--- src/rtl/rej_bounded_sampler.sv ---
// rej_bounded_sampler: streaming bounded-coefficient sampler.
// Absorbs a seed into an external SHAKE256 sponge, squeezes words and
// rejection-samples 4-bit nibbles into N coefficients in [-eta, eta].
// Optional feature macro: REJ_CNT_EN adds a 16-bit rejected-nibble counter port.
//
// state    | meaning
// ---------+---------------------------------------------------------------
// S_IDLE   | waiting for start; outputs quiet
// S_INIT   | one-cycle sponge clear pulse
// S_ABSORB | feed seed words to the sponge, last word flagged
// S_FETCH  | accept one squeezed word into the nibble buffer
// S_SAMPLE | one nibble per cycle, accepted ones go to the output register
// S_DONE   | one-cycle done pulse, then back to idle
module rej_bounded_sampler #(
    parameter int N             = 256,
    parameter int COEFF_WIDTH   = 4,
    parameter int SEED_BYTES    = 66,
    parameter int DATA_IN_BITS  = 64,
    parameter int DATA_OUT_BITS = 64
) (
    input  logic                              clk,
    input  logic                              rst_n,
    input  logic                              start,
    input  logic                              eta_sel,
    input  logic [SEED_BYTES*8-1:0]           seed,
    output logic                              busy,
    output logic                              done,
    output logic [COEFF_WIDTH-1:0]            coeff_data,
    output logic [$clog2(N)-1:0]              coeff_idx,
    output logic                              coeff_valid,
    input  logic                              coeff_ready,
    output logic                              sp_init,
    output logic [DATA_IN_BITS-1:0]           sp_data_in,
    output logic                              sp_in_valid,
    output logic                              sp_in_last,
    output logic [$clog2(DATA_IN_BITS):0]     sp_last_len,
    input  logic                              sp_in_ready,
    input  logic [DATA_OUT_BITS-1:0]          sp_data_out,
    input  logic                              sp_out_valid,
    output logic                              sp_out_ready
`ifdef REJ_CNT_EN
    ,
    output logic [15:0]                       rej_cnt
`endif
);

    localparam int SEED_BITS  = SEED_BYTES * 8;
    localparam int N_IN_WORDS = (SEED_BITS + DATA_IN_BITS - 1) / DATA_IN_BITS;
    localparam int PAD_BITS   = N_IN_WORDS * DATA_IN_BITS;
    localparam int LAST_BITS  = SEED_BITS - (N_IN_WORDS - 1) * DATA_IN_BITS;
    localparam int IDX_W      = $clog2(N);
    localparam int CNT_W      = $clog2(N + 1);
    localparam int LEN_W      = $clog2(DATA_IN_BITS) + 1;
    localparam int NIBS       = DATA_OUT_BITS / 4;
    localparam int PTR_W      = (NIBS > 1) ? $clog2(NIBS) : 1;
    localparam int K_W        = (N_IN_WORDS > 1) ? $clog2(N_IN_WORDS) : 1;

    typedef enum logic [2:0] {
        S_IDLE,
        S_INIT,
        S_ABSORB,
        S_FETCH,
        S_SAMPLE,
        S_DONE
    } state_t;

    state_t                     state_q, state_d;
    logic [SEED_BITS-1:0]       seed_q, seed_d;
    logic                       eta4_q, eta4_d;
    logic [K_W-1:0]             abs_k_q, abs_k_d;
    logic [DATA_OUT_BITS-1:0]   buf_q, buf_d;
    logic [PTR_W-1:0]           ptr_q, ptr_d;
    logic [CNT_W-1:0]           acc_cnt_q, acc_cnt_d;
    logic [CNT_W-1:0]           hs_cnt_q, hs_cnt_d;
    logic [COEFF_WIDTH-1:0]     coeff_data_q, coeff_data_d;
    logic [IDX_W-1:0]           coeff_idx_q, coeff_idx_d;
    logic                       coeff_valid_q, coeff_valid_d;
`ifdef REJ_CNT_EN
    logic [15:0]                rej_cnt_q, rej_cnt_d;
`endif

    logic [PAD_BITS-1:0]        seed_pad;
    logic [3:0]                 nib;
    logic [3:0]                 nib_mod5;
    logic                       nib_accept;
    logic [COEFF_WIDTH-1:0]     nib_coeff;
    logic                       handoff;
    logic                       advance;
    logic                       abs_last_word;

    // Zero-pad the latched seed up to a whole number of absorb words.
    always_comb begin
        seed_pad                = '0;
        seed_pad[SEED_BITS-1:0] = seed_q;
    end

    // Current nibble and its mapping to a coefficient for the latched eta.
    always_comb begin
        nib      = buf_q[int'(ptr_q)*4 +: 4];
        nib_mod5 = nib;
        if (nib >= 4'd10) begin
            nib_mod5 = nib - 4'd10;
        end else if (nib >= 4'd5) begin
            nib_mod5 = nib - 4'd5;
        end
        if (eta4_q) begin
            nib_accept = (nib < 4'd9);
            nib_coeff  = COEFF_WIDTH'(4) - COEFF_WIDTH'(nib);
        end else begin
            nib_accept = (nib < 4'd15);
            nib_coeff  = COEFF_WIDTH'(2) - COEFF_WIDTH'(nib_mod5);
        end
    end

    assign handoff       = coeff_valid_q & coeff_ready;
    assign advance       = ~coeff_valid_q | coeff_ready;
    assign abs_last_word = (abs_k_q == K_W'(N_IN_WORDS - 1));

    // Next-state and datapath updates; the output register hands off in any state.
    always_comb begin
        state_d       = state_q;
        seed_d        = seed_q;
        eta4_d        = eta4_q;
        abs_k_d       = abs_k_q;
        buf_d         = buf_q;
        ptr_d         = ptr_q;
        acc_cnt_d     = acc_cnt_q;
        hs_cnt_d      = hs_cnt_q;
        coeff_data_d  = coeff_data_q;
        coeff_idx_d   = coeff_idx_q;
        coeff_valid_d = coeff_valid_q;
`ifdef REJ_CNT_EN
        rej_cnt_d     = rej_cnt_q;
`endif

        if (handoff) begin
            coeff_valid_d = 1'b0;
            hs_cnt_d      = hs_cnt_q + CNT_W'(1);
        end

        case (state_q)
            S_IDLE: begin
                if (start) begin
                    state_d       = S_INIT;
                    seed_d        = seed;
                    eta4_d        = eta_sel;
                    abs_k_d       = '0;
                    ptr_d         = '0;
                    acc_cnt_d     = '0;
                    hs_cnt_d      = '0;
                    coeff_valid_d = 1'b0;
`ifdef REJ_CNT_EN
                    rej_cnt_d     = '0;
`endif
                end
            end
            S_INIT: begin
                state_d = S_ABSORB;
            end
            S_ABSORB: begin
                if (sp_in_ready) begin
                    if (abs_last_word) begin
                        state_d = S_FETCH;
                    end else begin
                        abs_k_d = abs_k_q + K_W'(1);
                    end
                end
            end
            S_FETCH: begin
                if (sp_out_valid) begin
                    buf_d   = sp_data_out;
                    ptr_d   = '0;
                    state_d = S_SAMPLE;
                end
            end
            S_SAMPLE: begin
                if (acc_cnt_q < CNT_W'(N)) begin
                    if (advance) begin
                        if (nib_accept) begin
                            coeff_data_d  = nib_coeff;
                            coeff_idx_d   = IDX_W'(acc_cnt_q);
                            coeff_valid_d = 1'b1;
                            acc_cnt_d     = acc_cnt_q + CNT_W'(1);
                        end else begin
`ifdef REJ_CNT_EN
                            if (rej_cnt_q != 16'hFFFF) begin
                                rej_cnt_d = rej_cnt_q + 16'd1;
                            end
`endif
                        end
                        ptr_d = ptr_q + PTR_W'(1);
                        // Refill only if this nibble did not complete the polynomial.
                        if ((ptr_q == PTR_W'(NIBS - 1)) &&
                            !(nib_accept && (acc_cnt_q == CNT_W'(N - 1)))) begin
                            state_d = S_FETCH;
                        end
                    end
                end else if (hs_cnt_d == CNT_W'(N)) begin
                    state_d = S_DONE;
                end
            end
            S_DONE: begin
                state_d = S_IDLE;
            end
            default: begin
                state_d = S_IDLE;
            end
        endcase
    end

    // State and datapath registers, all cleared by the asynchronous reset.
    always_ff @(posedge clk or negedge rst_n) begin
        if (!rst_n) begin
            state_q       <= S_IDLE;
            seed_q        <= '0;
            eta4_q        <= 1'b0;
            abs_k_q       <= '0;
            buf_q         <= '0;
            ptr_q         <= '0;
            acc_cnt_q     <= '0;
            hs_cnt_q      <= '0;
            coeff_data_q  <= '0;
            coeff_idx_q   <= '0;
            coeff_valid_q <= 1'b0;
`ifdef REJ_CNT_EN
            rej_cnt_q     <= '0;
`endif
        end else begin
            state_q       <= state_d;
            seed_q        <= seed_d;
            eta4_q        <= eta4_d;
            abs_k_q       <= abs_k_d;
            buf_q         <= buf_d;
            ptr_q         <= ptr_d;
            acc_cnt_q     <= acc_cnt_d;
            hs_cnt_q      <= hs_cnt_d;
            coeff_data_q  <= coeff_data_d;
            coeff_idx_q   <= coeff_idx_d;
            coeff_valid_q <= coeff_valid_d;
`ifdef REJ_CNT_EN
            rej_cnt_q     <= rej_cnt_d;
`endif
        end
    end

    // Outputs decoded from the registered state.
    always_comb begin
        busy         = (state_q == S_INIT) || (state_q == S_ABSORB) ||
                       (state_q == S_FETCH) || (state_q == S_SAMPLE);
        done         = (state_q == S_DONE);
        sp_init      = (state_q == S_INIT);
        sp_in_valid  = (state_q == S_ABSORB);
        sp_in_last   = (state_q == S_ABSORB) && abs_last_word;
        sp_last_len  = '0;
        sp_data_in   = '0;
        if (state_q == S_ABSORB) begin
            sp_data_in = seed_pad[int'(abs_k_q)*DATA_IN_BITS +: DATA_IN_BITS];
            if (abs_last_word) begin
                sp_last_len = LEN_W'(LAST_BITS);
            end
        end
        sp_out_ready = (state_q == S_FETCH);
        coeff_data   = coeff_data_q;
        coeff_idx    = coeff_idx_q;
        coeff_valid  = coeff_valid_q;
    end

`ifdef REJ_CNT_EN
    assign rej_cnt = rej_cnt_q;
`endif

endmodule

--- config.mk ---
export PLATFORM = ihp-sg13g2
export DESIGN_NAME = rej_bounded_sampler
export DESIGN_NICKNAME = d
export VERILOG_FILES = /design/src/rtl/rej_bounded_sampler.sv
export SDC_FILE = /design/constraint.sdc
export NUM_CORES = 1
export LEC_CHECK = 0
export BUFFER_PORTS_ARGS = -buffer_cell sg13g2_buf_4
export CORE_ASPECT_RATIO = 1.5
export CORE_MARGIN = 17
export CORE_UTILIZATION = 50
export CTS_CLUSTER_DIAMETER = 40
export CTS_CLUSTER_SIZE = 8
export DETAILED_ROUTE_END_ITERATION = 16
export PLACE_DENSITY = 0.79
export SKIP_LAST_GASP = 1
export SLEW_MARGIN = 10
export SYNTH_ARGS = -nofsm -noshare
export SYNTH_HDL_FRONTEND = slang
export SYNTH_SLANG_ARGS = --single-unit
--- constraint.sdc ---
create_clock -name clk -period 1.79 [get_ports clk]
set_clock_uncertainty 0.2 [all_clocks]
set_input_delay 0 -clock clk [delete_from_list [all_inputs] [get_ports clk]]
set_output_delay 0 -clock clk [all_outputs]
set_load 0.02 [all_outputs]
==> flow_metrics.py, run 1 <==
metrics = {
    "clock_network": {
        "cts_num_sinks": 635,
        "cts-root-buf": "sg13g2_buf_16",
        "worst_skew_pair.late_latency_ns": 0.35,
        "buffer_levels_on_the_longest_clock_path": 3,
        "cts_made_buffers": 114,
        "cts-htree-levels": 4,
        "path_clk_slew_ns": 0.03,
        "clock_tree_from_tritoncts": "done",
    },
    "power": {
        "sw_frac_of_total_pct": 29.20,
        "total_power_mw": 78.68,
        "switching_power_mw": 22.97,
        "p_seq_share_pct": 41.7,
        "internal_power_contribution_mw": 55.70,
        "leak_pwr_nw": 2072,
        "pwr-share-clk_pct": 22.3,
        "power-per-cell-area_nw_per_um2": 831.0,
        "combinationalPowerShare_pct": 36.0,
        "ir_worst_vdd_mv": 14.96,
    },
    "flow_run": {
        "maxCapViolCount": 0,
    },
    "layout": {
        "layout.nets": 4855,
        "final_common_cell": "sg13g2_dlygate4sd3_1",
        "finalNonFillerCells": 4333,
        "commonest_non_fill_non_tap_cells_in_the_layout": "1187 x sg13g2_dlygate4sd3_1, 667 x sg13g2_buf_4, 630 x sg13g2_dfrbpq_1",
        "fraction_of_layout_cells_with_a_size_suffix_above_1_pct": 28.84,
        "final_util_pct": 91.07,
        "area_delta_synth_final_pct": 79.64,
    },
    "grt": {
        "grt_pass1_wl_um": 237200,
        "first_global_vias": 25840,
        "grt.total_usage_pct": 16.63,
        "number_of_antenna_violations_at_the_first_check_in_global_routing": 5,
        "gr_overflow_total": 0,
        "grt_start_max_net_pins": 17,
    },
    "route": {
        "wl_metal2_um": 118300,
        "wire_per_inst_um": 58.22,
        "detailroute.via_count": 33190,
        "drt_first_pass_iters": 5,
        "metal3_wirelength_um": 90250,
        "post-route-drc-count": 0,
        "drt-vias-per-instance": 7.661,
        "drt-total-wl_um": 252300,
        "metal4_length_um": 42880,
        "postRouteAntennaNets": 0,
        "detail_route.iter0.violations": 4474,
    },
    "timing": {
        "worst_slack_ns": -0.5929,
        "fin_worst_hold_slack_ns": 0.07917,
        "grt_setup_unrepaired": "yes",
        "achievable-frequency_mhz": 419.7,
        "timing_hold_violations_final": 0,
        "min_period_over_period_pct": 133.1,
        "pins_over_their_fanout_limit": 1,
        "relSlewSlack_pct": 83.31,
        "finalWorstPathRequiredPeriod_ns": 2.383,
        "transition_time_at_the_pin_with_the_least_slew_margin_ns": 0.4184,
        "slew_viols_final": 0,
        "report.final.setup_viol": 146,
    },
    "min_path": {
        "min_to": "seed_q[301]",
        "hold_path.startpoint": "seed[301]",
        "hold_path_class": "in -> reg",
        "worst_hold_path.num_cells": 3,
    },
    "critical_path": {
        "startpoint_type": "flip-flop",
        "reg2reg_setup_slack_ns": -0.59,
        "worst_setup_path_startpoint": "ptr_q[2]",
        "critical_path.reg2reg.endpoint": "acc_cnt_q[1]",
        "critical_path_class": "reg -> reg",
        "worst_r2r_path_depth": 14,
        "crit_path_end_kind": "flip-flop",
        "crit_required_ns": 1.79,
        "crit-reg2reg-launch": "ptr_q[2]",
        "critPathMaxFanout": 6,
        "critPathArrivalTime_ns": 2.38,
    },
    "floorplanning": {
        "std_cell_rows": 104,
        "fp.dieW_um": 299.1,
        "well_tap_count": 0,
        "core_area_um2": 104000,
        "ios": 689,
        "initial_core_utilization_pct": 50.69,
        "chipHeight_um": 431.6,
        "dieArea_um2": 129100,
    },
    "outcome": {
        "failed_checks": "fanout limit, setup timing",
        "status": "finished, violations left",
    },
    "place": {
        "dp.final_hpwl_um": 109300,
        "placed_cells_incl_taps": 2866,
        "detailedPlace.worstSlack_ns": -0.2845,
        "gpl.final_weighted_congestion": 0.6814,
        "placement.io_buffers": 682,
    },
    "synth": {
        "synth_warnings": 1,
        "yosysSeqAreaShare_pct": 59.02,
        "synth_seq_cells": 635,
        "synth_ff_type": "sg13g2_dfrbpq_1",
        "post_synth_inst_count": 1970,
        "yosys.cell_types.count": 35,
        "synth.cell_area_um2": 52710,
        "syn-mean-instance-area_um2": 26.75,
    },
}
-- through the flow --
stage | TNS (ns) | cell area [µm²]
2_1_floorplan | -0.8834 | 52740
3_3_place_gp | -2.048 | 64780
3_5_place_dp | -3.212 | 64790
4_1_cts | -2.268 | 82130
5_1_grt | -24.06 | 94680
6_report | -16.33 | 94680
-- critical path: stages, from the launching register on --
cell             delay (ns)
sg13g2_dfrbpq_2        0.23
sg13g2_buf_8           0.11
sg13g2_buf_8           0.09
sg13g2_mux4_1          0.24
sg13g2_nor2_2          0.07
sg13g2_nor4_2          0.27
sg13g2_nor3_2          0.14
sg13g2_o21ai_1         0.17
sg13g2_buf_2           0.14
sg13g2_buf_1           0.10
sg13g2_buf_1           0.12
sg13g2_nor2_2          0.08
sg13g2_nor2_1          0.09
sg13g2_o21ai_1         0.10
sg13g2_o21ai_1         0.08
-- metal layers --
metal	share of wire (%)	GRT usage, %
Metal2	47	43.10
Metal3	36	23.72
Metal4	17	1.863
Metal5	0.35	0
-- power by group through the flow --
stage | clock network [mW] | logic, mW | registers [mW]
floorplan | 0 | 12.4 | 30.2
global placement | 0 | 18.3 | 30.8
detailed placement | 0 | 18.6 | 31.2
CTS | 16.5 | 20.2 | 31.1
global route | 17.8 | 29.0 | 33.0
finish | 17.5 | 28.3 | 32.8
-- kinds of logic (layout without fill, tap and decap cells) --
group	count (synthesis)	in the layout	synth area share, %
muxes	753	753	31.45
DFF	635	635	59.02
and+or+nand+nor	251	251	4.017
buffers and inverters	179	2531	2.726
AOI/OAI and AO/OA	141	141	2.496
xor gates and xnor gates	10	10	0.2754
other	1	12	0.01377
-- layout make-up --
class	instances	area, µm²
timing repair buffer	2330	35770
sequential	635	31120
multi-input combinational	1155	20950
fill	1680	9290
clock buffer	145	6403
clock inverter	42	284.9
inverter	14	83.46
tie	6	43.55
antenna	6	32.66
-- cells in the mapped netlist (6+ instances only) --
cell type          n  share of area, %
sg13g2_a21oi_1    81               1.4
sg13g2_and2_1      8              0.14
sg13g2_buf_1     143               2.0
sg13g2_buf_2      14              0.24
sg13g2_dfrbpq_1  635                59
sg13g2_inv_1      14              0.14
sg13g2_mux2_1    607                21
sg13g2_mux4_1    146                11
sg13g2_nand2_1    45              0.62
sg13g2_nand2b_1    6              0.10
sg13g2_nand3_1    12              0.21
sg13g2_nor2_1     84               1.2
sg13g2_nor2b_1    68               1.2
sg13g2_nor3_1      7              0.12
sg13g2_o21ai_1    50              0.86
sg13g2_xnor2_1     7              0.19
-- how the worst max path moves through the flow --
| stage | endpoint | slack (ns) | cells after the start |
|---|---|---|---|
| floorplan | coeff_idx[2] | -0.09 | 12 |
| global placement | acc_cnt_q[6] | -0.22 | 11 |
| detailed placement | acc_cnt_q[6] | -0.28 | 11 |
| CTS | acc_cnt_q[6] | -0.14 | 12 |
| global route | acc_cnt_q[1] | -0.57 | 14 |
| finish | acc_cnt_q[1] | -0.59 | 14 |
-- flip-flops by register name (all words and copies together), names as in the netlist --
register,count
acc_cnt_q,9
coeff_idx,8
eta4_q,1
seed_q,528
coeff_data,4
abs_k_q,4
state_q,3
hs_cnt_q,9
coeff_valid,1
buf_q,64
ptr_q,4
-- timing repair --
action | CTS | global route
pin swaps | 8 | 67
hold endpoints to repair | 657 | 440
setup endpoints to repair | 99 | 102
hold buffers | 616 | 571
resized for setup | 95 | 359
setup buffers | 24 | 71
Power figures use the tool's default switching activity.
==> run 2: changes to the inputs <==
--- a/config.mk
+++ b/config.mk
@@ -12,7 +12,7 @@
 export CTS_CLUSTER_DIAMETER = 40
 export CTS_CLUSTER_SIZE = 8
 export DETAILED_ROUTE_END_ITERATION = 16
-export PLACE_DENSITY = 0.79
+export PLACE_DENSITY_LB_ADDON = 0.05
 export SKIP_LAST_GASP = 1
 export SLEW_MARGIN = 10
 export SYNTH_ARGS = -nofsm -noshare
==> run 2 against run 1 <==
Compared with the run above: via count shrank 19%; register-to-register slack gained 0.18 ns; combinational power shrank 19%; die area is the same; setup slack gained 0.18 ns; critical path depth shrank 1; wire length shrank 28%; worst hold slack lost 0.035 ns; non-clock buffer count shrank 243; critical endpoint is now acc_cnt_q[6]; the run still ends with fanout limit, setup timing unresolved; cell count shrank 5.7%; count of clock-buffer cells in the layout grew 2.
==> flow_metrics.py, run 2 (synthesis results as in run 1) <==
metrics = {
    "floorplanning": {
        "chipHeight_um": 431.6,
        "ios": 689,
        "well_tap_count": 0,
        "fp.dieW_um": 299.1,
        "core_area_um2": 104000,
        "initial_core_utilization_pct": 50.69,
        "dieArea_um2": 129100,
        "std_cell_rows": 104,
    },
    "grt": {
        "first_global_vias": 25480,
        "grt_pass1_wl_um": 213700,
        "number_of_antenna_violations_at_the_first_check_in_global_routing": 2,
        "gr_overflow_total": 0,
        "grt_start_max_net_pins": 17,
        "grt.total_usage_pct": 14.74,
    },
    "clock_network": {
        "buffer_levels_on_the_longest_clock_path": 3,
        "worst_skew_pair.late_latency_ns": 0.35,
        "cts-root-buf": "sg13g2_buf_16",
        "path_clk_slew_ns": 0.02,
        "cts_num_sinks": 635,
        "cts_made_buffers": 116,
        "clock_tree_from_tritoncts": "done",
        "cts-htree-levels": 4,
    },
    "layout": {
        "final_common_cell": "sg13g2_dlygate4sd3_1",
        "finalNonFillerCells": 4086,
        "final_util_pct": 85.65,
        "fraction_of_layout_cells_with_a_size_suffix_above_1_pct": 27.44,
        "registers.top_by_ff_count": "seed_q",
        "area_delta_synth_final_pct": 68.96,
        "commonest_non_fill_non_tap_cells_in_the_layout": "988 x sg13g2_dlygate4sd3_1, 706 x sg13g2_buf_4, 629 x sg13g2_dfrbpq_1",
        "largest_reg_flops": 528,
        "layout.nets": 4614,
        "top_regs": "seed_q (528), buf_q (64)",
    },
    "timing": {
        "transition_time_at_the_pin_with_the_least_slew_margin_ns": 0.3428,
        "fin_worst_hold_slack_ns": 0.04381,
        "grt_setup_unrepaired": "yes",
        "min_period_over_period_pct": 123.0,
        "slew_viols_final": 0,
        "report.final.setup_viol": 27,
        "achievable-frequency_mhz": 454.3,
        "timing_hold_violations_final": 0,
        "pins_over_their_fanout_limit": 1,
        "finalWorstPathRequiredPeriod_ns": 2.201,
        "relSlewSlack_pct": 86.33,
        "worst_slack_ns": -0.4114,
    },
    "route": {
        "detail_route.iter0.violations": 2014,
        "detailroute.via_count": 26930,
        "postRouteAntennaNets": 0,
        "post-route-drc-count": 0,
        "drt-total-wl_um": 181000,
        "wl_metal2_um": 94430,
        "wire_per_inst_um": 44.31,
        "metal3_wirelength_um": 76050,
        "drt-vias-per-instance": 6.591,
        "drt_first_pass_iters": 5,
        "metal4_length_um": 10300,
    },
    "power": {
        "switching_power_mw": 18.06,
        "power-per-cell-area_nw_per_um2": 800.5,
        "total_power_mw": 71.29,
        "combinationalPowerShare_pct": 32.3,
        "pwr-share-clk_pct": 23.4,
        "internal_power_contribution_mw": 53.22,
        "p_seq_share_pct": 44.3,
        "sw_frac_of_total_pct": 25.34,
        "leak_pwr_nw": 2185,
        "ir_worst_vdd_mv": 20.93,
    },
    "critical_path": {
        "crit_required_ns": 1.80,
        "worst_r2r_path_depth": 13,
        "reg2reg_setup_slack_ns": -0.41,
        "crit-reg2reg-launch": "ptr_q[1]",
        "critical_path_class": "reg -> reg",
        "critPathMaxFanout": 8,
        "critical_path.reg2reg.endpoint": "acc_cnt_q[6]",
        "startpoint_type": "flip-flop",
        "crit_path_end_kind": "flip-flop",
        "critPathArrivalTime_ns": 2.21,
    },
    "place": {
        "dp.final_hpwl_um": 108000,
        "placement.io_buffers": 682,
        "gpl.final_weighted_congestion": 0.6088,
        "placed_cells_incl_taps": 2883,
        "detailedPlace.worstSlack_ns": -0.1646,
    },
    "outcome": {
        "status": "finished, violations left",
        "failed_checks": "fanout limit, setup timing",
    },
    "min_path": {
        "hold_path_class": "in -> reg",
        "hold_path.startpoint": "seed[83]",
        "min_to": "seed_q[83]",
        "worst_hold_path.num_cells": 3,
    },
    "flow_run": {
        "maxCapViolCount": 0,
    },
}
run 2: how the worst max path moves through the flow:
stage,endpoint,slack [ns],start
2_1_floorplan,coeff_idx[2],-0.09,ptr_q[2]
3_3_place_gp,acc_cnt_q[3],-0.16,ptr_q[2]
3_5_place_dp,acc_cnt_q[3],-0.16,ptr_q[2]
4_1_cts,state_q[0],-0.19,ptr_q[2]
5_1_grt,acc_cnt_q[7],-0.49,ptr_q[1]
6_report,acc_cnt_q[6],-0.41,ptr_q[1]
run 2: layout make-up:
cell class              count  area [µm²]
flip-flops and latches    635       31120
repair buffers           2087       30620
multi-input cells        1155       20580
fillers                  2523       14920
clock buffers             147        6298
clock inverters            41       310.3
inverters                  14       81.65
tie cells                   6       43.55
diodes                      1       5.443
run 2: through the flow:
stage / area (µm²) / setup TNS, ns
3_3_place_gp: 64920 / -2.503
2_1_floorplan: 52740 / -0.8834
4_1_cts: 82030 / -3.425
6_report: 89050 / -9.074
3_5_place_dp: 64940 / -2.601
5_1_grt: 89050 / -12.03
run 2: power by group through the flow:
stage / clock network [mW] / registers, mW / logic (mW)
final: 16.7 / 31.6 / 23.0
after global routing: 17.1 / 32.0 / 24.1
after CTS: 16.3 / 31.0 / 20.1
after detailed placement: 0 / 31.2 / 18.6
after global placement: 0 / 30.9 / 18.4
after floorplan: 0 / 30.2 / 12.4
run 2: critical path, cell delays in order (launching register included):
cell,delay [ns]
sg13g2_dfrbpq_1,0.23
sg13g2_buf_2,0.15
sg13g2_buf_2,0.15
sg13g2_inv_1,0.07
sg13g2_nor3_1,0.19
sg13g2_nor4_2,0.11
sg13g2_o21ai_1,0.20
sg13g2_a21oi_2,0.12
sg13g2_buf_1,0.10
sg13g2_nor3_2,0.14
sg13g2_buf_8,0.12
sg13g2_nand3_1,0.10
sg13g2_a21oi_1,0.11
sg13g2_o21ai_1,0.08
run 2: layer usage:
metal | share of wire (%) | vias to the layer above | global-route usage, %
Metal1 | - | 12040 | -
Metal2 | 52 | 13660 | 35.15
Metal3 | 42 | 1215 | 24.09
Metal4 | 5.7 | 23 | 0.6693
Metal5 | 0.14 | - | 0.1383
run 2: repair_timing:
action                                  in CTS  in global routing
resized for setup                           68                149
endpoints found under the setup margin      90                 92
setup buffers                               12                 15
pin swaps                                    7                 13
hold buffers                               617                371
hold endpoints to repair                   655                325
